This run uses the IHP SG13G2 PDK with a modified .lib file. The gates' delay, capacitance and power values were changed, so the results differ from those of the original IHP SG13G2. The other PDK files (.lef, .gds, wire RC) are unchanged.

==> config.mk <==
export PLATFORM = ihp-sg13g2
export DESIGN_NAME = alu_seq_calc
export DESIGN_NICKNAME = d
export VERILOG_FILES = /design/src/rtl/alu_seq_pkg.sv /design/src/rtl/alu_seq_calc_btn_debounce.sv /design/src/rtl/alu_seq_calc.sv
export SDC_FILE = /design/constraint.sdc
export NUM_CORES = 1
export LEC_CHECK = 0
export BUFFER_PORTS_ARGS = -buffer_cell sg13g2_buf_4
export CORE_ASPECT_RATIO = 1.2
export CORE_UTILIZATION = 35
export CTS_CLUSTER_SIZE = 5
export DETAILED_ROUTE_END_ITERATION = 10
export HOLD_SLACK_MARGIN = 0.1
export LIB_FILES = /design/modified/sg13g2_stdcell_typ_1p20V_25C.lib
export SLEW_MARGIN = 5
export SYNTH_ARGS = -nofsm -noshare
export SYNTH_HDL_FRONTEND = slang
export SYNTH_SLANG_ARGS = --single-unit
export TNS_END_PERCENT = 100
==> constraint.sdc <==
create_clock -name i_clock -period 5.65 [get_ports i_clock]
set_clock_uncertainty 0.2 [all_clocks]
set_input_delay 0.565 -clock i_clock [delete_from_list [all_inputs] [get_ports i_clock]]
set_output_delay 0.565 -clock i_clock [all_outputs]
set_load 0.02 [all_outputs]
==> src/rtl/alu_seq_pkg.sv <==
// Shared constants for the sequential ALU calculator: opcodes, FSM state encodings
// and flag bit positions.
package alu_seq_pkg;

    localparam logic [5:0] OP_ADD = 6'b100000;
    localparam logic [5:0] OP_SUB = 6'b100010;
    localparam logic [5:0] OP_AND = 6'b100100;
    localparam logic [5:0] OP_OR  = 6'b100101;
    localparam logic [5:0] OP_XOR = 6'b100110;
    localparam logic [5:0] OP_NOR = 6'b100111;
    localparam logic [5:0] OP_SRA = 6'b000011;
    localparam logic [5:0] OP_SRL = 6'b000010;

    typedef enum logic [2:0] {
        S_OP_A   = 3'd0,
        S_OP_B   = 3'd1,
        S_OPCODE = 3'd2,
        S_EXEC   = 3'd3,
        S_SHOW   = 3'd4
    } state_t;

    localparam int unsigned FLAG_ZERO = 0;
    localparam int unsigned FLAG_CARRY = 1;
    localparam int unsigned FLAG_OVF = 2;
    localparam int unsigned FLAG_ERR = 3;

endpackage

==> src/rtl/alu_seq_calc_btn_debounce.sv <==
// Button conditioner: 2-flop synchroniser, saturating stable-high counter and
// rising-edge detect producing one pulse per accepted press.
module btn_debounce #(
    parameter int unsigned DEBOUNCE_CYCLES = 1000000
) (
    input  logic i_clock,
    input  logic reset,
    input  logic i_btn,
    output logic o_pulse
);

    localparam int unsigned NB_CNT = $clog2(DEBOUNCE_CYCLES + 1);
    localparam logic [NB_CNT-1:0] CNT_MAX = NB_CNT'(DEBOUNCE_CYCLES);

    logic              r_sync1;
    logic              r_sync2;
    logic [NB_CNT-1:0] r_count;
    logic              r_level;
    logic              w_level;

    assign w_level = (r_count == CNT_MAX);
    assign o_pulse = w_level & ~r_level;

    always_ff @(posedge i_clock) begin
        if (reset) begin
            r_sync1 <= 1'b0;
            r_sync2 <= 1'b0;
            r_count <= '0;
            r_level <= 1'b0;
        end else begin
            r_sync1 <= i_btn;
            r_sync2 <= r_sync1;
            r_level <= w_level;
            if (!r_sync2) begin
                r_count <= '0;
            end else if (!w_level) begin
                r_count <= r_count + NB_CNT'(1);
            end
        end
    end

endmodule

==> src/rtl/alu_seq_calc.sv <==
// Sequential ALU calculator: ENTER steps through A / B / opcode capture, then executes.
// Optional macro ALU_SEQ_CHAIN_EN: ENTER in S_SHOW feeds the result back as A.
module alu_seq_calc #(
    parameter int unsigned NB_DATA         = 8,
    parameter int unsigned NB_OPCODE       = 6,
    parameter int unsigned DEBOUNCE_CYCLES = 1000000,
    parameter int unsigned NB_STATE        = 3
) (
    input  logic                i_clock,
    input  logic                reset,
    input  logic [NB_DATA-1:0]  i_switch,
    input  logic                i_btn_enter,
    input  logic                i_btn_clear,
    output logic [NB_DATA-1:0]  o_led,
    output logic                o_result_valid,
    output logic [3:0]          o_flags,
    output logic [NB_STATE-1:0] o_state
);

    import alu_seq_pkg::*;

    localparam int unsigned NB_SHIFT = $clog2(NB_DATA);

    state_t               r_state;
    state_t               w_state_next;
    logic [NB_DATA-1:0]   r_a;
    logic [NB_DATA-1:0]   r_b;
    logic [NB_OPCODE-1:0] r_opcode;
    logic [NB_DATA-1:0]   r_led;
    logic [3:0]           r_flags;
    logic                 r_valid;
    logic                 w_enter;
    logic                 w_clear;
    logic [NB_DATA:0]     w_sum;
    logic [NB_DATA:0]     w_diff;
    logic [NB_SHIFT-1:0]  w_shamt;
    logic [NB_DATA-1:0]   w_result;
    logic [3:0]           w_flags;

    btn_debounce #(
        .DEBOUNCE_CYCLES(DEBOUNCE_CYCLES)
    ) u_db_enter (
        .i_clock(i_clock),
        .reset  (reset),
        .i_btn  (i_btn_enter),
        .o_pulse(w_enter)
    );

    btn_debounce #(
        .DEBOUNCE_CYCLES(DEBOUNCE_CYCLES)
    ) u_db_clear (
        .i_clock(i_clock),
        .reset  (reset),
        .i_btn  (i_btn_clear),
        .o_pulse(w_clear)
    );

    assign w_sum   = {1'b0, r_a} + {1'b0, r_b};
    assign w_diff  = {1'b0, r_a} - {1'b0, r_b};
    assign w_shamt = r_b[NB_SHIFT-1:0];

    always_comb begin
        w_result = '0;
        w_flags  = '0;
        case (r_opcode)
            NB_OPCODE'(OP_ADD): begin
                w_result            = w_sum[NB_DATA-1:0];
                w_flags[FLAG_CARRY] = w_sum[NB_DATA];
                w_flags[FLAG_OVF]   = (r_a[NB_DATA-1] == r_b[NB_DATA-1]) &&
                                      (w_sum[NB_DATA-1] != r_a[NB_DATA-1]);
            end
            NB_OPCODE'(OP_SUB): begin
                w_result            = w_diff[NB_DATA-1:0];
                w_flags[FLAG_CARRY] = w_diff[NB_DATA];  // borrow, i.e. A < B unsigned
                w_flags[FLAG_OVF]   = (r_a[NB_DATA-1] != r_b[NB_DATA-1]) &&
                                      (w_diff[NB_DATA-1] != r_a[NB_DATA-1]);
            end
            NB_OPCODE'(OP_AND): w_result = r_a & r_b;
            NB_OPCODE'(OP_OR):  w_result = r_a | r_b;
            NB_OPCODE'(OP_XOR): w_result = r_a ^ r_b;
            NB_OPCODE'(OP_NOR): w_result = ~(r_a | r_b);
            NB_OPCODE'(OP_SRA): w_result = $signed(r_a) >>> w_shamt;
            NB_OPCODE'(OP_SRL): w_result = r_a >> w_shamt;
            default:            w_flags[FLAG_ERR] = 1'b1;
        endcase
        w_flags[FLAG_ZERO] = (w_result == '0);
    end

    always_comb begin
        w_state_next = r_state;
        if (w_clear) begin
            w_state_next = S_OP_A;
        end else begin
            case (r_state)
                S_OP_A:   if (w_enter) w_state_next = S_OP_B;
                S_OP_B:   if (w_enter) w_state_next = S_OPCODE;
                S_OPCODE: if (w_enter) w_state_next = S_EXEC;
                S_EXEC:   w_state_next = S_SHOW;
                S_SHOW: begin
`ifdef ALU_SEQ_CHAIN_EN
                    if (w_enter) w_state_next = S_OP_B;
`else
                    if (w_enter) w_state_next = S_OP_A;
`endif
                end
                default:  w_state_next = S_OP_A;
            endcase
        end
    end

    always_ff @(posedge i_clock) begin
        if (reset) begin
            r_state <= S_OP_A;
        end else begin
            r_state <= w_state_next;
        end
    end

    always_ff @(posedge i_clock) begin
        if (reset || w_clear) begin
            r_a      <= '0;
            r_b      <= '0;
            r_opcode <= '0;
            r_led    <= '0;
            r_flags  <= '0;
            r_valid  <= 1'b0;
        end else begin
            case (r_state)
                S_OP_A:   if (w_enter) r_a <= i_switch;
                S_OP_B:   if (w_enter) r_b <= i_switch;
                S_OPCODE: if (w_enter) r_opcode <= i_switch[NB_OPCODE-1:0];
                S_EXEC: begin
                    r_led   <= w_result;
                    r_flags <= w_flags;
                    r_valid <= 1'b1;
                end
                S_SHOW: begin
`ifdef ALU_SEQ_CHAIN_EN
                    if (w_enter) r_a <= r_led;
`else
                    if (w_enter) r_valid <= 1'b0;
`endif
                end
                default: ;
            endcase
        end
    end

    assign o_led          = r_led;
    assign o_flags        = r_flags;
    assign o_result_valid = r_valid;
    assign o_state        = NB_STATE'(r_state);

endmodule

==> ihp-sg13g2_excerpts/config.mk <==
# Excerpt of ihp-sg13g2/config.mk
# A value set with ?= is a default, which the design's own settings replace.
export DONT_USE_CELLS += \
sg13g2_lgcp_1 \
sg13g2_sighold \
sg13g2_slgcp_1 \
sg13g2_dfrbp_2
export CORE_MARGIN ?= 17.5
export PLACE_DENSITY ?= 0.65
export MIN_ROUTING_LAYER    ?= Metal2
export MAX_ROUTING_LAYER    ?= Metal5
==> ihp-sg13g2_excerpts/tech.lef <==
# Excerpt of ihp-sg13g2/lef/sg13g2_tech.lef
LAYER Metal2
  TYPE ROUTING ;
  DIRECTION VERTICAL ;
  PITCH 0.48 ;
  WIDTH 0.20 ;
END Metal2
LAYER Metal3
  TYPE ROUTING ;
  DIRECTION HORIZONTAL ;
  PITCH 0.42 ;
  WIDTH 0.20 ;
END Metal3
LAYER Metal4
  TYPE ROUTING ;
  DIRECTION VERTICAL ;
  PITCH 0.48 ;
  WIDTH 0.20 ;
END Metal4
LAYER Metal5
  TYPE ROUTING ;
  DIRECTION HORIZONTAL ;
  PITCH 0.42 ;
  WIDTH 0.20 ;
END Metal5
# Excerpt of ihp-sg13g2/lef/sg13g2_stdcell.lef
SITE CoreSite
  CLASS CORE ;
  SIZE 0.48 BY 3.78 ;
END CoreSite
==> ihp-sg13g2_excerpts/setRC.tcl <==
# Excerpt of ihp-sg13g2/setRC.tcl
# Resistance in kohm and capacitance in pF, per um of wire. Final timing uses extracted values instead.
set_layer_rc -layer Metal2 -resistance 2.53519E-03 -capacitance 1.69121E-04
set_layer_rc -layer Metal3 -resistance 1.54329E-03 -capacitance 1.82832E-04
set_layer_rc -layer Metal4 -resistance 6.31424E-04 -capacitance 1.66454E-04
set_layer_rc -layer Metal5 -resistance 6.84051E-04 -capacitance 8.57431E-05
set_wire_rc -signal -resistance 2.07259E-03 -capacitance 1.73072E-04
set_wire_rc -clock -resistance 2.48603E-03 -capacitance 1.44812E-04
==> ihp-sg13g2_excerpts/modified/cells.lib <==
/* Modified .lib (not the original IHP SG13G2 values) */
/* An excerpt, not the whole library; the values are the modified ones that the flow read. It holds,
   for a selection of cell families, the type with the most total area after synthesis of the first
   run. It also covers part of the worst setup path after layout of the first run. Some of that
   path's arcs have their delay table, with only the index points near the path's slews and loads.
   Where several tables fit an arc's edges, the slowest sets its delay; tables that set no delay on
   this path are left out. The other tables are samples, cut to their first index points. Everything
   else is left out. */
/* /design/modified/sg13g2_stdcell_typ_1p20V_25C.lib (modified) */
library (sg13g2_stdcell_typ_1p20V_25C) {
  delay_model : table_lookup;
  capacitive_load_unit (1,pf);
  leakage_power_unit : "1pW";
  time_unit : "1ns";
  voltage_unit : "1V";
  nom_voltage : 1.2;
  power_lut_template (POWER_7x7ds1) {
    variable_1 : input_transition_time;
    variable_2 : total_output_net_capacitance;
  }
  lu_table_template (TIMING_DELAY_7x7ds1) {
    variable_1 : input_net_transition;
    variable_2 : total_output_net_capacitance;
  }
  power_lut_template (passive_POWER_7x1ds1) {
    variable_1 : input_transition_time;
  }
  cell (sg13g2_a21oi_1) {
    area : 9.072;
    cell_leakage_power : 61.8176;
    pin (Y) {
      direction : "output";
      function : "!((A1*A2)+B1)";
      internal_power () {
        related_pin : "B1";
        rise_power (POWER_7x7ds1) {
          index_1 ("0.0186, 0.0966");
          index_2 ("0.001, 0.0234, 0.039");
          values ( \
            "0.00141106, 0.0016926, 0.00166662", \
            "0.00137366, 0.00153601, 0.00156623" \
          );
        }
      }
    }
    pin (A1) {
      direction : "input";
      capacitance : 0.00310434;
      rise_capacitance : 0.0030755;
      fall_capacitance : 0.00313318;
    }
    pin (A2) {
      direction : "input";
      capacitance : 0.00314097;
      rise_capacitance : 0.00318869;
      fall_capacitance : 0.00309325;
    }
    pin (B1) {
      direction : "input";
      capacitance : 0.00296464;
      rise_capacitance : 0.00303726;
      fall_capacitance : 0.00289202;
    }
  }
  cell (sg13g2_a221oi_1) {
    area : 14.5152;
    pin (Y) {
      direction : "output";
      function : "!((A1*A2)+(B1*B2)+C1)";
      timing () {
        related_pin : "B1";
        timing_sense : negative_unate;
        timing_type : combinational;
        when : "(A1 * !A2 * B2 * !C1)";
        cell_rise (TIMING_DELAY_7x7ds1) {
          index_1 ("0.0186, 0.0966");
          index_2 ("0.001, 0.0234");
          values ( \
            "0.102116, 0.316968", \
            "0.130652, 0.348767" \
          );
        }
      }
    }
    pin (A1) {
      direction : "input";
      capacitance : 0.00305555;
      rise_capacitance : 0.00302949;
      fall_capacitance : 0.00308161;
    }
    pin (A2) {
      direction : "input";
      capacitance : 0.00309254;
      rise_capacitance : 0.00314228;
      fall_capacitance : 0.00304282;
    }
    pin (B1) {
      direction : "input";
      capacitance : 0.00301227;
      rise_capacitance : 0.0030037;
      fall_capacitance : 0.00302084;
    }
    pin (B2) {
      direction : "input";
      capacitance : 0.00311121;
      rise_capacitance : 0.00317781;
      fall_capacitance : 0.00304462;
    }
    pin (C1) {
      direction : "input";
      capacitance : 0.00294158;
      rise_capacitance : 0.00302137;
      fall_capacitance : 0.00286178;
    }
  }
  cell (sg13g2_and2_1) {
    area : 9.072;
    cell_leakage_power : 97.7031;
    pin (X) {
      direction : "output";
      function : "(A*B)";
      timing () {
        related_pin : "A";
        timing_sense : positive_unate;
        timing_type : combinational;
        cell_rise (TIMING_DELAY_7x7ds1) {
          index_1 ("0.0186, 0.0966");
          index_2 ("0.001, 0.0234, 0.039");
          values ( \
            "0.0616567, 0.125626, 0.16627", \
            "0.0915931, 0.156468, 0.197041" \
          );
        }
      }
    }
    pin (A) {
      direction : "input";
      capacitance : 0.00233916;
      rise_capacitance : 0.00234082;
      fall_capacitance : 0.00233748;
    }
    pin (B) {
      direction : "input";
      capacitance : 0.00233323;
      rise_capacitance : 0.00238234;
      fall_capacitance : 0.00228412;
    }
  }
  cell (sg13g2_buf_1) {
    area : 7.2576;
    cell_leakage_power : 77.2219;
    pin (X) {
      direction : "output";
      function : "A";
      timing () {
        related_pin : "A";
        timing_sense : positive_unate;
        timing_type : combinational;
        cell_rise (TIMING_DELAY_7x7ds1) {
          index_1 ("0.174, 0.3294");
          index_2 ("0.0234, 0.039, 0.0648");
          values ( \
            "0.203227, 0.255068, 0.340672", \
            "0.241218, 0.292961, 0.378178" \
          );
        }
      }
    }
    pin (A) {
      direction : "input";
      capacitance : 0.0026708;
      rise_capacitance : 0.00270542;
      fall_capacitance : 0.00263618;
    }
  }
  cell (sg13g2_dfrbpq_1) {
    area : 48.9888;
    cell_leakage_power : 362.466;
    pin (Q) {
      direction : "output";
      function : "IQ";
      timing () {
        related_pin : "CLK";
        timing_sense : non_unate;
        timing_type : rising_edge;
        cell_rise (TIMING_DELAY_7x7ds1) {
          index_1 ("0.0186, 0.0966, 0.174");
          index_2 ("0.0234, 0.039");
          values ( \
            "0.316825, 0.378767", \
            "0.371374, 0.433482", \
            "0.407907, 0.47" \
          );
        }
      }
    }
    pin (CLK) {
      direction : "input";
      capacitance : 0.00335131;
      rise_capacitance : 0.00359291;
      fall_capacitance : 0.00306944;
      internal_power () {
        rise_power (passive_POWER_7x1ds1) {
          index_1 ("0.0186, 0.0966");
          values ( \
            "0.0079537, 0.00767556" \
          );
        }
      }
    }
    pin (D) {
      direction : "input";
      capacitance : 0.00171774;
      rise_capacitance : 0.00170553;
      fall_capacitance : 0.00172996;
    }
    pin (RESET_B) {
      direction : "input";
      capacitance : 0.00615486;
      rise_capacitance : 0.00616687;
      fall_capacitance : 0.00614484;
    }
    ff (IQ,IQN) {
      clear : "RESET_B'";
      clocked_on : "CLK";
      next_state : "D";
    }
  }
  cell (sg13g2_inv_1) {
    area : 5.4432;
    cell_leakage_power : 30.2415;
    pin (Y) {
      direction : "output";
      function : "!(A)";
      timing () {
        related_pin : "A";
        timing_sense : negative_unate;
        timing_type : combinational;
        cell_rise (TIMING_DELAY_7x7ds1) {
          index_1 ("0.0186, 0.0966, 0.174");
          index_2 ("0.001, 0.0234");
          values ( \
            "0.0178913, 0.0738603", \
            "0.0346551, 0.11082", \
            "0.0430296, 0.140096" \
          );
        }
      }
    }
    pin (A) {
      direction : "input";
      capacitance : 0.00243733;
      rise_capacitance : 0.00248132;
      fall_capacitance : 0.00239335;
    }
  }
  cell (sg13g2_mux4_1) {
    area : 38.1024;
    cell_leakage_power : 218.538;
    pin (X) {
      direction : "output";
      function : "(A0*(!S0*!S1))+(A1*(S0*!S1))+(A2*(!S0*S1))+(A3*(S0*S1))";
      timing () {
        related_pin : "S0";
        timing_sense : negative_unate;
        timing_type : combinational;
        when : "(A2 * !A3 * S1)";
        cell_fall (TIMING_DELAY_7x7ds1) {
          index_1 ("0.0966, 0.174, 0.3294, 0.6408");
          index_2 ("0.001, 0.0234, 0.039");
          values ( \
            "0.293035, 0.394039, 0.444456", \
            "0.324606, 0.4255, 0.47537", \
            "0.37106, 0.471715, 0.521382", \
            "0.440461, 0.541451, 0.590954" \
          );
        }
      }
    }
    pin (A0) {
      direction : "input";
      capacitance : 0.0026711;
      rise_capacitance : 0.00271284;
      fall_capacitance : 0.00262936;
    }
    pin (A1) {
      direction : "input";
      capacitance : 0.00264935;
      rise_capacitance : 0.00268853;
      fall_capacitance : 0.00261018;
    }
    pin (A2) {
      direction : "input";
      capacitance : 0.00266981;
      rise_capacitance : 0.00270989;
      fall_capacitance : 0.00262973;
    }
    pin (A3) {
      direction : "input";
      capacitance : 0.0027291;
      rise_capacitance : 0.00276805;
      fall_capacitance : 0.00269013;
    }
    pin (S0) {
      direction : "input";
      capacitance : 0.00791883;
      rise_capacitance : 0.00943743;
      fall_capacitance : 0.00640022;
    }
    pin (S1) {
      direction : "input";
      capacitance : 0.00481733;
      rise_capacitance : 0.00487037;
      fall_capacitance : 0.00476429;
    }
  }
  cell (sg13g2_nand2_1) {
    area : 7.2576;
    cell_leakage_power : 60.1217;
    pin (Y) {
      direction : "output";
      function : "!(A*B)";
      timing () {
        related_pin : "B";
        timing_sense : negative_unate;
        timing_type : combinational;
        cell_fall (TIMING_DELAY_7x7ds1) {
          index_1 ("0.0966, 0.174, 0.3294, 0.6408");
          index_2 ("0.001, 0.0234");
          values ( \
            "0.0793936, 0.21953", \
            "0.0983817, 0.261157", \
            "0.122803, 0.329289", \
            "0.155244, 0.435302" \
          );
        }
      }
    }
    pin (A) {
      direction : "input";
      capacitance : 0.00291479;
      rise_capacitance : 0.00295692;
      fall_capacitance : 0.00287266;
    }
    pin (B) {
      direction : "input";
      capacitance : 0.0030079;
      rise_capacitance : 0.00312699;
      fall_capacitance : 0.0028888;
    }
  }
  cell (sg13g2_nor2_1) {
    area : 7.2576;
    cell_leakage_power : 35.6571;
    pin (Y) {
      direction : "output";
      function : "!(A+B)";
      internal_power () {
        related_pin : "B";
        rise_power (POWER_7x7ds1) {
          index_1 ("0.0186, 0.0966, 0.174");
          index_2 ("0.001, 0.0234");
          values ( \
            "0.00124528, 0.00147819", \
            "0.00119877, 0.00133699", \
            "0.00128468, 0.00132466" \
          );
        }
      }
    }
    pin (A) {
      direction : "input";
      capacitance : 0.00270621;
      rise_capacitance : 0.00268084;
      fall_capacitance : 0.00273157;
    }
    pin (B) {
      direction : "input";
      capacitance : 0.00259796;
      rise_capacitance : 0.00266357;
      fall_capacitance : 0.00253235;
    }
  }
  cell (sg13g2_nor4_1) {
    area : 10.8864;
    pin (Y) {
      direction : "output";
      function : "!(A+B+C+D)";
      timing () {
        related_pin : "D";
        timing_sense : negative_unate;
        timing_type : combinational;
        cell_rise (TIMING_DELAY_7x7ds1) {
          index_1 ("0.0186, 0.0966, 0.174");
          index_2 ("0.001, 0.0234");
          values ( \
            "0.0748465, 0.357718", \
            "0.100527, 0.384468", \
            "0.120474, 0.412925" \
          );
        }
      }
    }
    pin (A) {
      direction : "input";
      capacitance : 0.00265821;
      rise_capacitance : 0.00262764;
      fall_capacitance : 0.00268877;
    }
    pin (B) {
      direction : "input";
      capacitance : 0.00267267;
      rise_capacitance : 0.00266454;
      fall_capacitance : 0.00268079;
    }
    pin (C) {
      direction : "input";
      capacitance : 0.00264537;
      rise_capacitance : 0.00265769;
      fall_capacitance : 0.00263305;
    }
    pin (D) {
      direction : "input";
      capacitance : 0.00252101;
      rise_capacitance : 0.00260277;
      fall_capacitance : 0.00243925;
    }
  }
  cell (sg13g2_o21ai_1) {
    area : 9.072;
    cell_leakage_power : 72.1848;
    pin (Y) {
      direction : "output";
      function : "!((A1+A2)*B1)";
      timing () {
        related_pin : "A2";
        timing_sense : negative_unate;
        timing_type : combinational;
        cell_fall (TIMING_DELAY_7x7ds1) {
          index_1 ("0.0186, 0.0966, 0.174");
          index_2 ("0.001, 0.0234");
          values ( \
            "0.0365698, 0.124316", \
            "0.058186, 0.156929", \
            "0.0700023, 0.183816" \
          );
        }
      }
    }
    pin (A1) {
      direction : "input";
      capacitance : 0.00394471;
      rise_capacitance : 0.00405309;
      fall_capacitance : 0.00383634;
    }
    pin (A2) {
      direction : "input";
      capacitance : 0.0039085;
      rise_capacitance : 0.00412722;
      fall_capacitance : 0.00368978;
    }
    pin (B1) {
      direction : "input";
      capacitance : 0.00375527;
      rise_capacitance : 0.00386056;
      fall_capacitance : 0.00364998;
    }
  }
  cell (sg13g2_or2_1) {
    area : 9.072;
    cell_leakage_power : 71.2349;
    pin (X) {
      direction : "output";
      function : "(A+B)";
      timing () {
        related_pin : "A";
        timing_sense : positive_unate;
        timing_type : combinational;
        cell_rise (TIMING_DELAY_7x7ds1) {
          index_1 ("0.0186, 0.0966");
          index_2 ("0.001, 0.0234, 0.039");
          values ( \
            "0.0721494, 0.156596, 0.212191", \
            "0.119719, 0.204836, 0.260498" \
          );
        }
      }
    }
    pin (A) {
      direction : "input";
      capacitance : 0.00298719;
      rise_capacitance : 0.00297575;
      fall_capacitance : 0.00299861;
    }
    pin (B) {
      direction : "input";
      capacitance : 0.00277952;
      rise_capacitance : 0.00284224;
      fall_capacitance : 0.00271678;
    }
  }
  cell (sg13g2_tiehi) {
    area : 7.2576;
    cell_leakage_power : 33.0977;
    pin (L_HI) {
      direction : "output";
      function : "1";
    }
  }
  cell (sg13g2_xor2_1) {
    area : 14.5152;
    cell_leakage_power : 107.194;
    pin (X) {
      direction : "output";
      function : "(A^B)";
      timing () {
        related_pin : "A";
        timing_sense : non_unate;
        timing_type : combinational;
        cell_rise (TIMING_DELAY_7x7ds1) {
          index_1 ("0.0186, 0.0966");
          index_2 ("0.001, 0.0234");
          values ( \
            "0.0440446, 0.143", \
            "0.0655047, 0.167825" \
          );
        }
      }
    }
    pin (A) {
      direction : "input";
      capacitance : 0.00511329;
      rise_capacitance : 0.00517415;
      fall_capacitance : 0.00505242;
    }
    pin (B) {
      direction : "input";
      capacitance : 0.00457069;
      rise_capacitance : 0.00464293;
      fall_capacitance : 0.00449846;
    }
  }
}
The following results are with the modified .lib, not the original.
Use of the excerpt's cells after synthesis of the first run.
Cells by type: dfrbpq_1 (count 84, area 4115.1 sq um); a21oi_1 (count 57, area 517.1 sq um); nor2_1 (count 70, area 508.0 sq um); nand2_1 (count 62, area 450.0 sq um); xor2_1 (count 29, area 420.9 sq um); o21ai_1 (count 46, area 417.3 sq um); buf_1 (count 37, area 268.5 sq um); mux4_1 (count 5, area 190.5 sq um); nor4_1 (count 14, area 152.4 sq um); and2_1 (count 15, area 136.1 sq um); a221oi_1 (count 9, area 130.6 sq um); inv_1 (count 19, area 103.4 sq um); or2_1 (count 9, area 81.6 sq um); tiehi (count 1, area 7.3 sq um); other types (21) (count 218, area 2425.2 sq um); all cells (count 675, area 9924.2 sq um).

Slew, load and delay along the final worst setup path of the first run. Loads are pin plus wire capacitance. Wire resistance can move a delay away from a plain table lookup.

Kind: register to register. Launch clock arrival: 0.3879 ns.

Arcs: dfrbpq_1 (arc CLK->Q, edge in and out rise->rise, wire delay to the input 0.0000 ns, input transition 0.0376 ns, fanout 8, load capacitance 0.0311 pF, arc delay 0.3606 ns); buf_1 (arc A->X, edge in and out rise->rise, wire delay to the input 0.0003 ns, input transition 0.1882 ns, fanout 8, load capacitance 0.0572 pF, arc delay 0.3183 ns); buf_1 (arc A->X, edge in and out rise->rise, wire delay to the input 0.0009 ns, input transition 0.2822 ns, fanout 6, load capacitance 0.0360 pF, arc delay 0.2713 ns); mux4_1 (arc S0->X, edge in and out rise->fall, wire delay to the input 0.0001 ns, input transition 0.1819 ns, fanout 1, load capacitance 0.0030 pF, arc delay 0.3361 ns); inv_1 (arc A->Y, edge in and out fall->rise, wire delay to the input 0.0000 ns, input transition 0.0501 ns, fanout 2, load capacitance 0.0100 pF, arc delay 0.0503 ns); o21ai_1 (arc A2->Y, edge in and out rise->fall, wire delay to the input 0.0000 ns, input transition 0.0454 ns, fanout 1, load capacitance 0.0044 pF, arc delay 0.0580 ns); a221oi_1 (arc B1->Y, edge in and out fall->rise, wire delay to the input 0.0000 ns, input transition 0.0611 ns, fanout 2, load capacitance 0.0102 pF, arc delay 0.2061 ns); nand2_1 (arc B->Y, edge in and out rise->fall, wire delay to the input 0.0001 ns, input transition 0.2044 ns, fanout 1, load capacitance 0.0046 pF, arc delay 0.1307 ns); nor4_1 (arc D->Y, edge in and out fall->rise, wire delay to the input 0.0000 ns, input transition 0.1261 ns, fanout 1, load capacitance 0.0059 pF, arc delay 0.1714 ns); nand4_1 (arc D->Y, edge in and out rise->fall, wire delay to the input 0.0001 ns, input transition 0.1744 ns, fanout 1, load capacitance 0.0048 pF, arc delay 0.2105 ns); o21ai_1 (arc A2->Y, edge in and out fall->rise, wire delay to the input 0.0000 ns, input transition 0.1585 ns, fanout 1, load capacitance 0.0034 pF, arc delay 0.1144 ns).

Arrival time: 2.6172 ns. Data required time: 5.6651 ns. Slack: 3.0479 ns.

The following results are with the modified .lib, not the original.
==> results of run 1 <==
## sequential cells by signal (all words and copies together), names as in the netlist
signal	count
r_a	8
u_db_clear.r_level	1
u_db_clear.r_sync1	1
u_db_enter.r_sync2	1
u_db_enter.r_sync1	1
o_led	8
r_opcode	6
u_db_enter.r_count	20
r_b	8
u_db_clear.r_sync2	1
u_db_enter.r_level	1
o_state	3
o_flags	4
o_result_valid	1
u_db_clear.r_count	20
## worst paths after layout
| path | start | to | slack, ns | cells after the start |
|---|---|---|---|---|
| max | r_b[0] | o_flags[0] | 3.05 | 10 |
| min | reset | u_db_enter.r_level | 0.15 | 2 |
| max reg2reg | r_b[0] | o_flags[0] | 3.05 | 10 |
| min reg2reg | u_db_clear.r_sync1 | u_db_clear.r_sync2 | 0.16 | 1 |
## where the power goes
group          total, mW  internal, mW  switching (mW)
logic             0.0192       0.00451          0.0146
registers          0.580         0.579        0.000524
clock network      0.622         0.395           0.227
## synth_stat cells (5+ instances only)
cell              n  share of area [%]
sg13g2_a21oi_1   57                5.2
sg13g2_a221oi_1   9                1.3
sg13g2_a22oi_1   16                1.7
sg13g2_and2_1    15                1.4
sg13g2_and3_1    10                1.3
sg13g2_and4_1     8                1.2
sg13g2_buf_1     37                2.7
sg13g2_buf_2     16                1.5
sg13g2_dfrbpq_1  84                 41
sg13g2_inv_1     19                1.0
sg13g2_mux4_1     5                1.9
sg13g2_nand2_1   62                4.5
sg13g2_nand2b_1  31                2.8
sg13g2_nand3_1   28                2.6
sg13g2_nand4_1   17                1.9
sg13g2_nor2_1    70                5.1
sg13g2_nor2b_1   20                1.8
sg13g2_nor3_1    20                1.8
sg13g2_nor4_1    14                1.5
sg13g2_o21ai_1   46                4.2
sg13g2_or2_1      9               0.82
sg13g2_xnor2_1   25                3.7
sg13g2_xor2_1    29                4.2
## cell families (layout without fill, tap and decap cells)
group                  count (synthesis)  after routing  synth area share [%]
AND/OR/NAND/NOR                      319            319                  28.9
AO/OA/AOI/OAI                        132            132                  13.0
flip-flops                            84             84                  41.5
buffers and inverters                 76            127                  6.07
XOR/XNOR                              54             54                  7.90
multiplexers                           9              9                  2.65
other                                  1             84                0.0731
## worst max-delay path, stage by stage, from the launching register on
cell and delay (ns):
sg13g2_dfrbpq_1 0.36, sg13g2_buf_1 0.32, sg13g2_buf_1 0.27, sg13g2_mux4_1 0.34
sg13g2_inv_1 0.05, sg13g2_o21ai_1 0.06, sg13g2_a221oi_1 0.21, sg13g2_nand2_1 0.13
sg13g2_nor4_1 0.17, sg13g2_nand4_1 0.21, sg13g2_o21ai_1 0.11
## routing by layer
metal / share of wire (%) / vias to the layer above / wire length (um) / global-route usage [%]
Metal5: 0.11 / - / 19 / 0
Metal1: - / 2562 / - / -
Metal3: 40 / 144 / 7240 / 8.68
Metal4: 4.2 / 2 / 751 / 0.109
Metal2: 55 / 2127 / 9950 / 16.1
## area by class of cell
class	count	share of cell area (%)
clock buffer	29	7.36
inverter	19	0.887
multi-input combinational	514	44.6
sequential	84	35.3
tie	84	5.23
timing repair buffer	79	6.60
==> results.txt, run 1 <==
The flow ran to the end, but the final reports show violations. The checks that failed: max-fanout violations. The starting density of the core came out at 35.7%. The design received a total of 0 well taps at floorplan. Across all setup checks in the final design, the least slack found is 3.05 ns. The I/O pin count came out at 28. The buffers inserted during post-CTS setup optimization came out at 0. The longest clock path from root to sink contains 2 buffers. The initial antenna violation count came to 0. The library cells used most frequently in the layout, excluding fill and tap cells, are sg13g2_dfrbpq_1, sg13g2_tiehi, sg13g2_nor2_1, sg13g2_nand2_1, sg13g2_a21oi_1. The post-detailed-route wirelength per cell is 22.2 um.

The first global-routing pass estimated 29.0 mm of wire. Cells with a size suffix above 1 make up 7.66% of the layout. The half-perimeter wire length after detailed placement came out at 13.9 mm. Before antenna repair, the detailed router went through 5 iterations.

The number of filler instances in the final layout is 1,752. Measured along the x axis, the die boundary spans 189 um. TritonCTS built the clock tree. The number of nets in the final layout is 811. The element type at the critical path start is a register. The number of max-fanout violations in the final report was 1. The design area is 11,700 um2. Counting distinct cell types in the post-synthesis netlist gives 35. The mean number of vias per cell came out at 5.98. The average instance area after synthesis is 14.7 um2. The highest net fanout along the worst path came out at 8. The post-route setup TNS came out at 0 ns. Clock tree synthesis found a total of 84 sinks. Entering global routing, the biggest net connects 17 pins. The sequential cell area fraction in the yosys report is 41.5%. The post-detailed-route count of antenna-violating nets came out at 0. The worst setup path is of the register to register kind. The register cell area after layout came out at 4120 um2. The count of endpoints failing hold in the final timing report is 0. The non-filler instance count after layout came out at 809. The transition time at the pin with the least slew margin came out at 0.547 ns. The area of the multi-input gates is 5200 um2. The worst slew margin relative to its limit is 78.2%. The final setup violation count is 0. The area inside the core boundary came out at 27,800 um2. The CTS clock-pin slew for the worst setup and hold paths is 0.04 ns. The power density relative to cell area came out at 105 nW/um2. The DRC violation count after routing came out at 0. The end-of-flow core utilization came out at 42.0%. The static leakage is 610 nW. The design draws 1.22 mW.

The number of rows in the core area came out at 48. The iteration-0 DRC count of the detailed router is 268. The minimum setup slack after placement is 3.09 ns. The maximum level of the CTS H-tree came out at 4. The clock network latency to the later pin of the worst-skew pair came out at 0.40 ns. The number of slew-limit violations in the final report was 0.

The post-cts repair resize count is 0. The via count came out at 4,835. The kind of end point of the critical path is a register. The height of the die is 219 um. In this run, synthesis produced a sequential element count of 84. The area overhead of the layout relative to synthesis came out at 17.4%. The total congestion overflow after global routing came out at 0. Among all flip-flop cells after synthesis, the most frequent one is sg13g2_dfrbpq_1. The worst voltage drop across the vdd grid came out at 0.00421 V.

Routability-driven placement finished with a final weighted congestion of 0.486. The area after detailed placement came out at 10,800 um2. The critical path data arrival time is 2.62 ns. The overall global routing resource usage is 6.00%.

The timing-limited maximum frequency is 0.384 GHz. The floorplan step defined a die boundary enclosing 41,400 um2. The port buffer count is 27. The repair_antennas step left the layout with diodes totalling 0. The quantity of hold-fixing buffers added after cts is 0. The post-synthesis instance area is 9920 um2. The critical path required time came out at 5.67 ns. Setup repair after global routing left no endpoint under its margin. The worst hold margin came out at 0.145 ns. In this run the worst hold path is classified as input pin to register. The clock root buffer is sg13g2_buf_8. After detailed routing, the total wire length is 18.0 mm. The synthesis warning total is 1.

Clock tree synthesis inserted a total of 17 buffers. The instance count of the mapped netlist came out at 675. The number of global-route vias before repair came to 4,702. The worst path needs 2.60 ns of the cycle, external delays included.

The number of cells after detailed placement came out at 780. The tool flagged a number of max-cap violations equal to 0. The worst path uses 46.1% of the clock period.
Note: power is estimated with default switching activity, not from simulation.
==> run 2: changes to the inputs <==
==> constraint.sdc (replaced) <==
create_clock -name i_clock -period 2.1 [get_ports i_clock]
set_clock_uncertainty 0.2 [all_clocks]
set_input_delay 0.21 -clock i_clock [delete_from_list [all_inputs] [get_ports i_clock]]
set_output_delay 0.21 -clock i_clock [all_outputs]
set_load 0.02 [all_outputs]
The following results are with the modified .lib, not the original.
==> run 2 against run 1 <==
  * The run still ends with max-fanout violations unresolved
  * First-iteration DRC count increased by 11%
  * Die area unchanged
  * Combinational power increased to 3.7 times the previous value
  * Via count increased by 6.5%
  * Count of clock-buffer cells in the layout unchanged
  * Clock power increased to 2.7 times the previous value
  * Cell count increased by 14%
  * Cell area increased by 12%
  * Utilization increased by 5.0 points
  * Maximum frequency increased by 24%
  * Global-route usage increased by 0.41 points
  * Critical path type unchanged
  * Critical endpoint unchanged
  * Highest routed layer is now Metal4
==> results.txt, run 2 (synthesized netlist as in run 1, its figures left out) <==
The post-route setup TNS came out at 0 ns. The area inside the core boundary came out at 27,800 um2. The overall global routing resource usage is 6.41%. The DRC violation count after routing came out at 0. Leaving out fill and tap cells, the most frequent cell in the layout is sg13g2_buf_1. The port buffer count is 27.

For this design the ratio of total power to cell area is 254 nW/um2. The count of endpoints failing hold in the final timing report came out at 0. The I/O pin count came out at 28. TritonCTS built the clock tree. The length of the first detailed-routing pass in iterations is 6. The number of global-route vias before repair is 5,088. The post-detailed-route count of antenna-violating nets came out at 0. STA classifies the critical path startpoint as a register. In this run the critical register-to-register path is launched from r_b[0]. The fraction of layout cells with a size suffix above 1 came out at 15.0%. The post-route Metal2 wirelength came out at 11.3 mm. The tightest min-delay check is of the register to register type. The worst slew margin relative to its limit came out at 86.6%. Wire segments on Metal4 add up to 688 um in the final route. The routed wire length on Metal3 is 7.40 mm. The die is 219 um tall. The initial antenna violation count came out at 0.

The non-filler instance count after layout is 923. The slack of the worst reg-to-reg path is 0.001 ns. The number of nets in the final layout came out at 925. The clock net in this run drives a total of 84 sinks. The critical path endpoint is o_flags[0]. The highest net fanout along the worst path came out at 8. The number of max-cap violations is 0. Entering global routing, the biggest net connects 17 pins.

Overall power consumption after layout is estimated at 3.30 mW. The mean number of vias per cell came out at 5.58. The kind of end point of the critical path is a register. After clock tree synthesis, the clock-pin slew on the worst setup and hold paths is 0.04 ns.

The maximum level of the CTS H-tree came out at 4. The area overhead of the layout relative to synthesis is 31.3%. Setup repair after global routing could not meet its margin everywhere. The total number of tap cells came out at 0. The transition time at the pin with the least slew margin came out at 0.335 ns. The half-perimeter wire length after detailed placement came out at 14.9 mm. Once layout is done, the placed cells without fillers occupy 13,000 um2. The first global-routing pass estimated 31.1 mm of wire. The critical path launch point is r_b[0]. The die area is 41,400 um2. The post-detailed-route wirelength per cell is 21.0 um. The number of slew-limit violations in the final report came out at 0. The minimum period implied by the final worst setup slack came out at 2.10 ns.

The total congestion overflow after global routing is 0. The checks that failed: max-fanout violations. The area after detailed placement is 11,600 um2. The final worst-path cycle share is 100%. Routability-driven placement finished with a final weighted congestion of 0.492. The clock buffer count from CTS is 17. The clock network latency to the later pin of the worst-skew pair is 0.40 ns. The number of cells after detailed placement is 871. The final setup violation count is 0. CTS placed an instance of sg13g2_buf_8 at the clock tree root. The layout has 1,706 filler cells. The static leakage is 574 nW. The critical path is of the register to register type.

The number of max-fanout violations in the final report came out at 1. The flow ran to the end, but the final reports show violations. The sequential cells in the finished layout cover a total of 4140 um2. The iteration-0 DRC count of the detailed router came out at 297.

The wire length reported by the detailed router came out at 19.4 mm. The endpoint identified for the worst register-to-register timing path is o_flags[0]. VDD sags by at most 0.00998 V. Data arrives at the worst endpoint at 2.12 ns. The length in cells of the worst reg-to-reg path is 9.

The timing-limited maximum frequency is 0.476 GHz. Summing over every cut layer, the via total after detailed routing is 5,147. The maximum number of buffers from clock root to sink is 2. The number of diodes added for antenna fixing came out at 0.

The top cell types in the final layout, fill and taps aside, are sg13g2_buf_1, sg13g2_tiehi, sg13g2_dfrbpq_1, sg13g2_nor2_1. In the final layout, the registers with the most flip-flops are u_db_clear.r_count: 20 flops, u_db_enter.r_count: 20 flops. Once the floorplan was initialized, standard cells occupied 35.7% of the core. The horizontal extent of the die came out at 189 um. The number of rows in the core area is 48. The critical path required time is 2.12 ns. The area of the multi-input gates came out at 5340 um2.
run 2: cell type report:
type	instances	area share, %
clock buffers	29	6.59
inverters	19	0.794
multi-input cells	514	41.0
flip-flops and latches	84	31.7
tie cells	84	4.68
repair buffers	193	15.2
run 2: worst max-delay path, stage by stage (launching register included):
cell and delay (ns):
sg13g2_dfrbpq_2 0.29, sg13g2_buf_8 0.13, sg13g2_mux4_1 0.29, sg13g2_nand2_1 0.08, sg13g2_o21ai_1 0.06, sg13g2_a221oi_1 0.27, sg13g2_nand2_1 0.17, sg13g2_nor4_2 0.12
sg13g2_nand4_1 0.19, sg13g2_o21ai_1 0.11
run 2: routing by layer:
layer | global-route usage (%) | share of wire (%) | vias to the layer above
Metal1 | - | - | 2805
Metal2 | 17.7 | 58 | 2225
Metal3 | 8.90 | 38 | 117
Metal4 | 0.141 | 3.6 | 0
Metal5 | 0 | 0 | -
run 2: where the power goes:
| part | switching, mW | internal, mW |
|---|---|---|
| sequential | 0.00118 | 1.56 |
| combinational | 0.0434 | 0.0274 |
| clock | 0.610 | 1.06 |
run 2: repair_timing:
| item | in CTS | in global routing |
|---|---|---|
| hold buffers | 13 | 0 |
| endpoints found under the hold margin | 33 | 0 |
| setup endpoints to repair | 19 | 35 |
| setup buffers | 1 | 9 |
| pin swaps | 1 | 27 |
| gates resized for setup | 14 | 32 |
run 2: per-stage QoR:
| step | setup WS, ns | utilization (%) | hold WS [ns] |
|---|---|---|---|
| after detailed placement | -0.0708 | 41.9 | 0.140 |
| after CTS | 0.00220 | 46.0 | 0.156 |
| after global routing | -0.122 | 46.9 | 0.165 |
| final | 0.000967 | 46.9 | 0.153 |
| after global placement | -0.0478 | 41.9 | 0.136 |
| after floorplan | 0.0717 | - | 0.121 |
run 2: how the worst min path moves through the flow:
stage / start / endpoint / cells past startpoint
2_1_floorplan: i_btn_clear / u_db_clear.r_sync1 / 1
3_3_place_gp: u_db_enter.r_sync1 / u_db_enter.r_sync2 / 1
3_5_place_dp: u_db_enter.r_sync1 / u_db_enter.r_sync2 / 1
4_1_cts: u_db_enter.r_sync1 / u_db_enter.r_sync2 / 1
5_1_grt: u_db_enter.r_sync1 / u_db_enter.r_sync2 / 1
6_report: u_db_enter.r_sync1 / u_db_enter.r_sync2 / 1
==> run 3: changes to the inputs <==
--- a/config.mk
+++ b/config.mk
@@ -15,5 +15,6 @@
 export SLEW_MARGIN = 5
 export SYNTH_ARGS = -nofsm -noshare
 export SYNTH_HDL_FRONTEND = slang
+export SYNTH_HIERARCHICAL = 1
 export SYNTH_SLANG_ARGS = --single-unit
 export TNS_END_PERCENT = 100
The following results are with the modified .lib, not the original.
==> run 3 against run 2 <==
  * The run ends with max-fanout violations, negative setup slack unresolved
  * Combinational power is 5.5% lower
  * Worst setup slack got worse by 0.027 ns
  * Synthesized cell count grew 0.30%
  * Utilization fell by 1.2 points
  * Count of clock-buffer cells in the layout unchanged
  * Via count is 3.2% higher
  * Die area grew 0.58%
  * Clock power is essentially flat
  * Synthesized area is 0.69% higher
  * Highest routed layer is now Metal5
  * Register-to-register slack worse by 0.03 ns
==> results.txt, run 3 <==
The number of diodes added for antenna fixing came out at 0. After synthesis, the mean cell area works out to 14.8 um2. TritonCTS built the clock tree. The post-detailed-route wirelength per cell is 20.8 um.

The length of the first detailed-routing pass in iterations is 5. The die covers 41,700 um2. The number of distinct library cells after synthesis is 37. The library cell used most frequently in the layout, excluding fill and tap cells, is sg13g2_buf_1. The share of total power in combinational logic is 2.0%. The non-filler instance count after layout is 922. The DRC violation count after routing is 0. The number of slew-limit violations in the final report came to 0. The clock network latency to the later pin of the worst-skew pair is 0.40 ns. The clock root buffer is sg13g2_buf_8. The post-route netlist has 12.3% of its cells at a drive strength greater than 1. The starting density of the core is 35.9%. The number of max-cap violations is 0. The power density relative to cell area came out at 258 nW/um2.

The total power is 3.29 mW. Ranked by instance count, the synthesized netlist is headed by sg13g2_nand2_1, sg13g2_dfrbpq_1, sg13g2_a21oi_1. The Yosys step of the flow raised 5 warnings.

The critical path is of the register to register type. In the synthesized netlist, the number of instances is 677. In the finished design, the share of the clock period the worst path needs comes to 101%. The number of rows in the core area is 48. The total number of tap cells is 0. The switching power is 0.639 mW. The fraction of post-synthesis cell area in the top cell type by area came out at 41.2%. The floorplan step defined a core boundary enclosing 27,900 um2. The worst path in the final design needs a cycle of 2.13 ns, including I/O delays and setup.

The TritonCTS sink count is 84. The clock network power share is 50.5%. The port buffer count is 27.

The critical path data arrival time came out at 2.14 ns. Yosys instantiated no cell more often than sg13g2_nand2_1. The initial antenna violation count was 0. The number of max-fanout violations in the final report came out at 1.

The weighted congestion at the end of routability-driven global placement is 0.461. In the routed layout, each cell is associated on average with a via count of 5.76. The largest registers in the layout are u_db_clear/r_count: 20 flops, u_db_enter/r_count: 20 flops. In this run the remaining antenna-violating nets after routing total 0.

The sequential cell area fraction in the yosys report is 41.2%. The first-pass GRT wire length is 31.4 mm. The switching fraction of total power is 19.5%. For this run, the leading register cell type out of synthesis is sg13g2_dfrbpq_1. The worst hold path belongs to the class register to register.

STA classifies the critical path startpoint as a register. Setup repair after global routing could not meet its margin everywhere. Internal power comes to 2.65 mW. The sequential share of power is 47.5%. The final setup violation count is 2. The wire length reported by the detailed router came out at 19.2 mm. The horizontal extent of the die came out at 189 um.

The largest total area in the synthesized netlist belongs to sg13g2_dfrbpq_1. The I/O pin count is 28. The floorplan step set the die height to 220 um. The number of cells after detailed placement came out at 869. For this run, the total global-route usage over all layers was measured as 6.48%.

In this run, CTS created clock tree buffers numbering 17. In this run the tightest slew margin relative to its limit is 87.4%. The number of global-route vias before repair is 5,239. The area overhead of the layout relative to synthesis is 27.6%. The count of endpoints failing hold in the final timing report came to 0.

The maximum level of the CTS H-tree is 4. In the post-route analysis, the smallest setup slack over all paths is -0.0265 ns. The critical path required time came out at 2.11 ns. By area the synthesized netlist is led by sg13g2_dfrbpq_1, sg13g2_a21oi_1, sg13g2_nand2_1. The total congestion overflow after global routing is 0. STA classifies the critical path endpoint as a register. The flow ran to the end, but the final reports show violations. The via count is 5,314. The CTS clock-pin slew for the worst setup and hold paths came out at 0.04 ns. The maximum number of buffers from clock root to sink is 2.

For this design the static power due to leakage is 586 nW. After the last flow step, the layout net total stands at 924. The worst voltage drop across the vdd grid is 0.00645 V.

Leaving out fill and tap cells, the most frequent cells in the layout are sg13g2_buf_1, sg13g2_tiehi, sg13g2_nand2_1, sg13g2_dfrbpq_1, sg13g2_a21oi_1. The checks that failed: max-fanout violations, negative setup slack. After synthesis the netlist holds a flip-flop and latch count of 84. Entering global routing, the biggest net connects 17 pins. For the pin with the worst max-slew slack, the measured transition is 0.315 ns. In this run the worst path has a maximum fanout of 7. The half-perimeter wire length after detailed placement came out at 15.2 mm. Derived from the worst setup path, the maximum achievable clock frequency is 0.470 GHz. In this run, the number of DRC markers left after iteration 0 of detailed routing was 300.

The post-synthesis instance area came out at 9990 um2.
==> run 3: cell types whose count changed after synthesis, sizes merged, moves of 5 or more <==
cell    previous run  this run
o21ai             46        55
mux2               4         9
or3                4        12
nand2b            31        21
nand2             63        85
and4               8        14
nor2              72        57
buf               57        48
xnor2             25        11
a21oi             57        72
xor2              29        21
a22oi             16         7
==> run 3: area by class of cell <==
class	count	area (um2)
clock buffer	29	858
fill	1714	15100
multi-input combinational	522	5300
inverter	20	111
tie	84	610
sequential	84	4130
timing repair buffer	183	1740
==> run 3: worst paths after layout <==
kind | startpoint | endpoint | slack [ns] | cells after the start
worst min-delay path | u_db_enter/r_sync1 | u_db_enter/r_sync2 | 0.15 | 1
worst min register to register | u_db_enter/r_sync1 | u_db_enter/r_sync2 | 0.15 | 1
worst max register to register | r_b[1] | o_flags[0] | -0.03 | 10
worst max-delay path | r_b[1] | o_flags[0] | -0.03 | 10
==> run 3: power groups by stage <==
stage / Combinational [mW] / Sequential [mW] / Clock [mW]
global route: 0.0758 / 1.56 / 1.76
floorplan: 0.0290 / 1.58 / 0
global placement: 0.0520 / 1.58 / 0
detailed placement: 0.0519 / 1.58 / 0
CTS: 0.0654 / 1.56 / 1.69
finish: 0.0670 / 1.56 / 1.66
==> run 3: timing repair <==
item	CTS	global route
setup buffers	8	4
setup endpoints to repair	5	25
pin swaps	17	5
hold endpoints to repair	35	0
resized for setup	15	11
hold buffers	13	0
==> run 3: worst max-delay path, cell delays in order (launching register included) <==
cell and delay, ns:
sg13g2_dfrbpq_2 0.31, sg13g2_buf_8 0.12, sg13g2_a22oi_1 0.06, sg13g2_or2_2 0.20
sg13g2_o21ai_1 0.15, sg13g2_a21o_1 0.18, sg13g2_nor4_1 0.06, sg13g2_nor4_1 0.17
sg13g2_and4_1 0.20, sg13g2_nand4_1 0.18, sg13g2_o21ai_1 0.10
==> run 3: kinds of logic after synthesis <==
| kind of cell | after synthesis | share of synthesized area [%] |
|---|---|---|
| buf+inv | 68 | 6.14 |
| xor+xnor | 32 | 4.65 |
| mux | 14 | 3.54 |
| flops | 84 | 41.2 |
| other cells | 3 | 0.218 |
| compound gates | 152 | 14.9 |
| simple gates | 324 | 29.4 |
==> run 3: per-stage QoR <==
step | hold slack, ns | instance area (um2) | TNS (ns) | setup slack, ns | util [%]
3_5_place_dp | 0.139 | 11500 | -0.113 | -0.0558 | 41.2
5_1_grt | 0.157 | 12700 | -0.967 | -0.218 | 45.7
2_1_floorplan | 0.0800 | 10600 | 0 | 0.126 | -
4_1_cts | 0.154 | 12700 | -0.0720 | -0.0391 | 45.5
3_3_place_gp | 0.136 | 11500 | -0.0326 | -0.0120 | 41.2
6_report | 0.152 | 12700 | -0.0483 | -0.0265 | 45.7
==> run 3: layer usage <==
metal	track usage (%)	vias to the layer above	part of all wire [%]	wire, um
Metal1	-	2836	-	-
Metal2	18.3	2340	59	11300
Metal3	8.54	136	36	6940
Metal4	0.280	2	5.0	956
Metal5	0	-	0.036	7
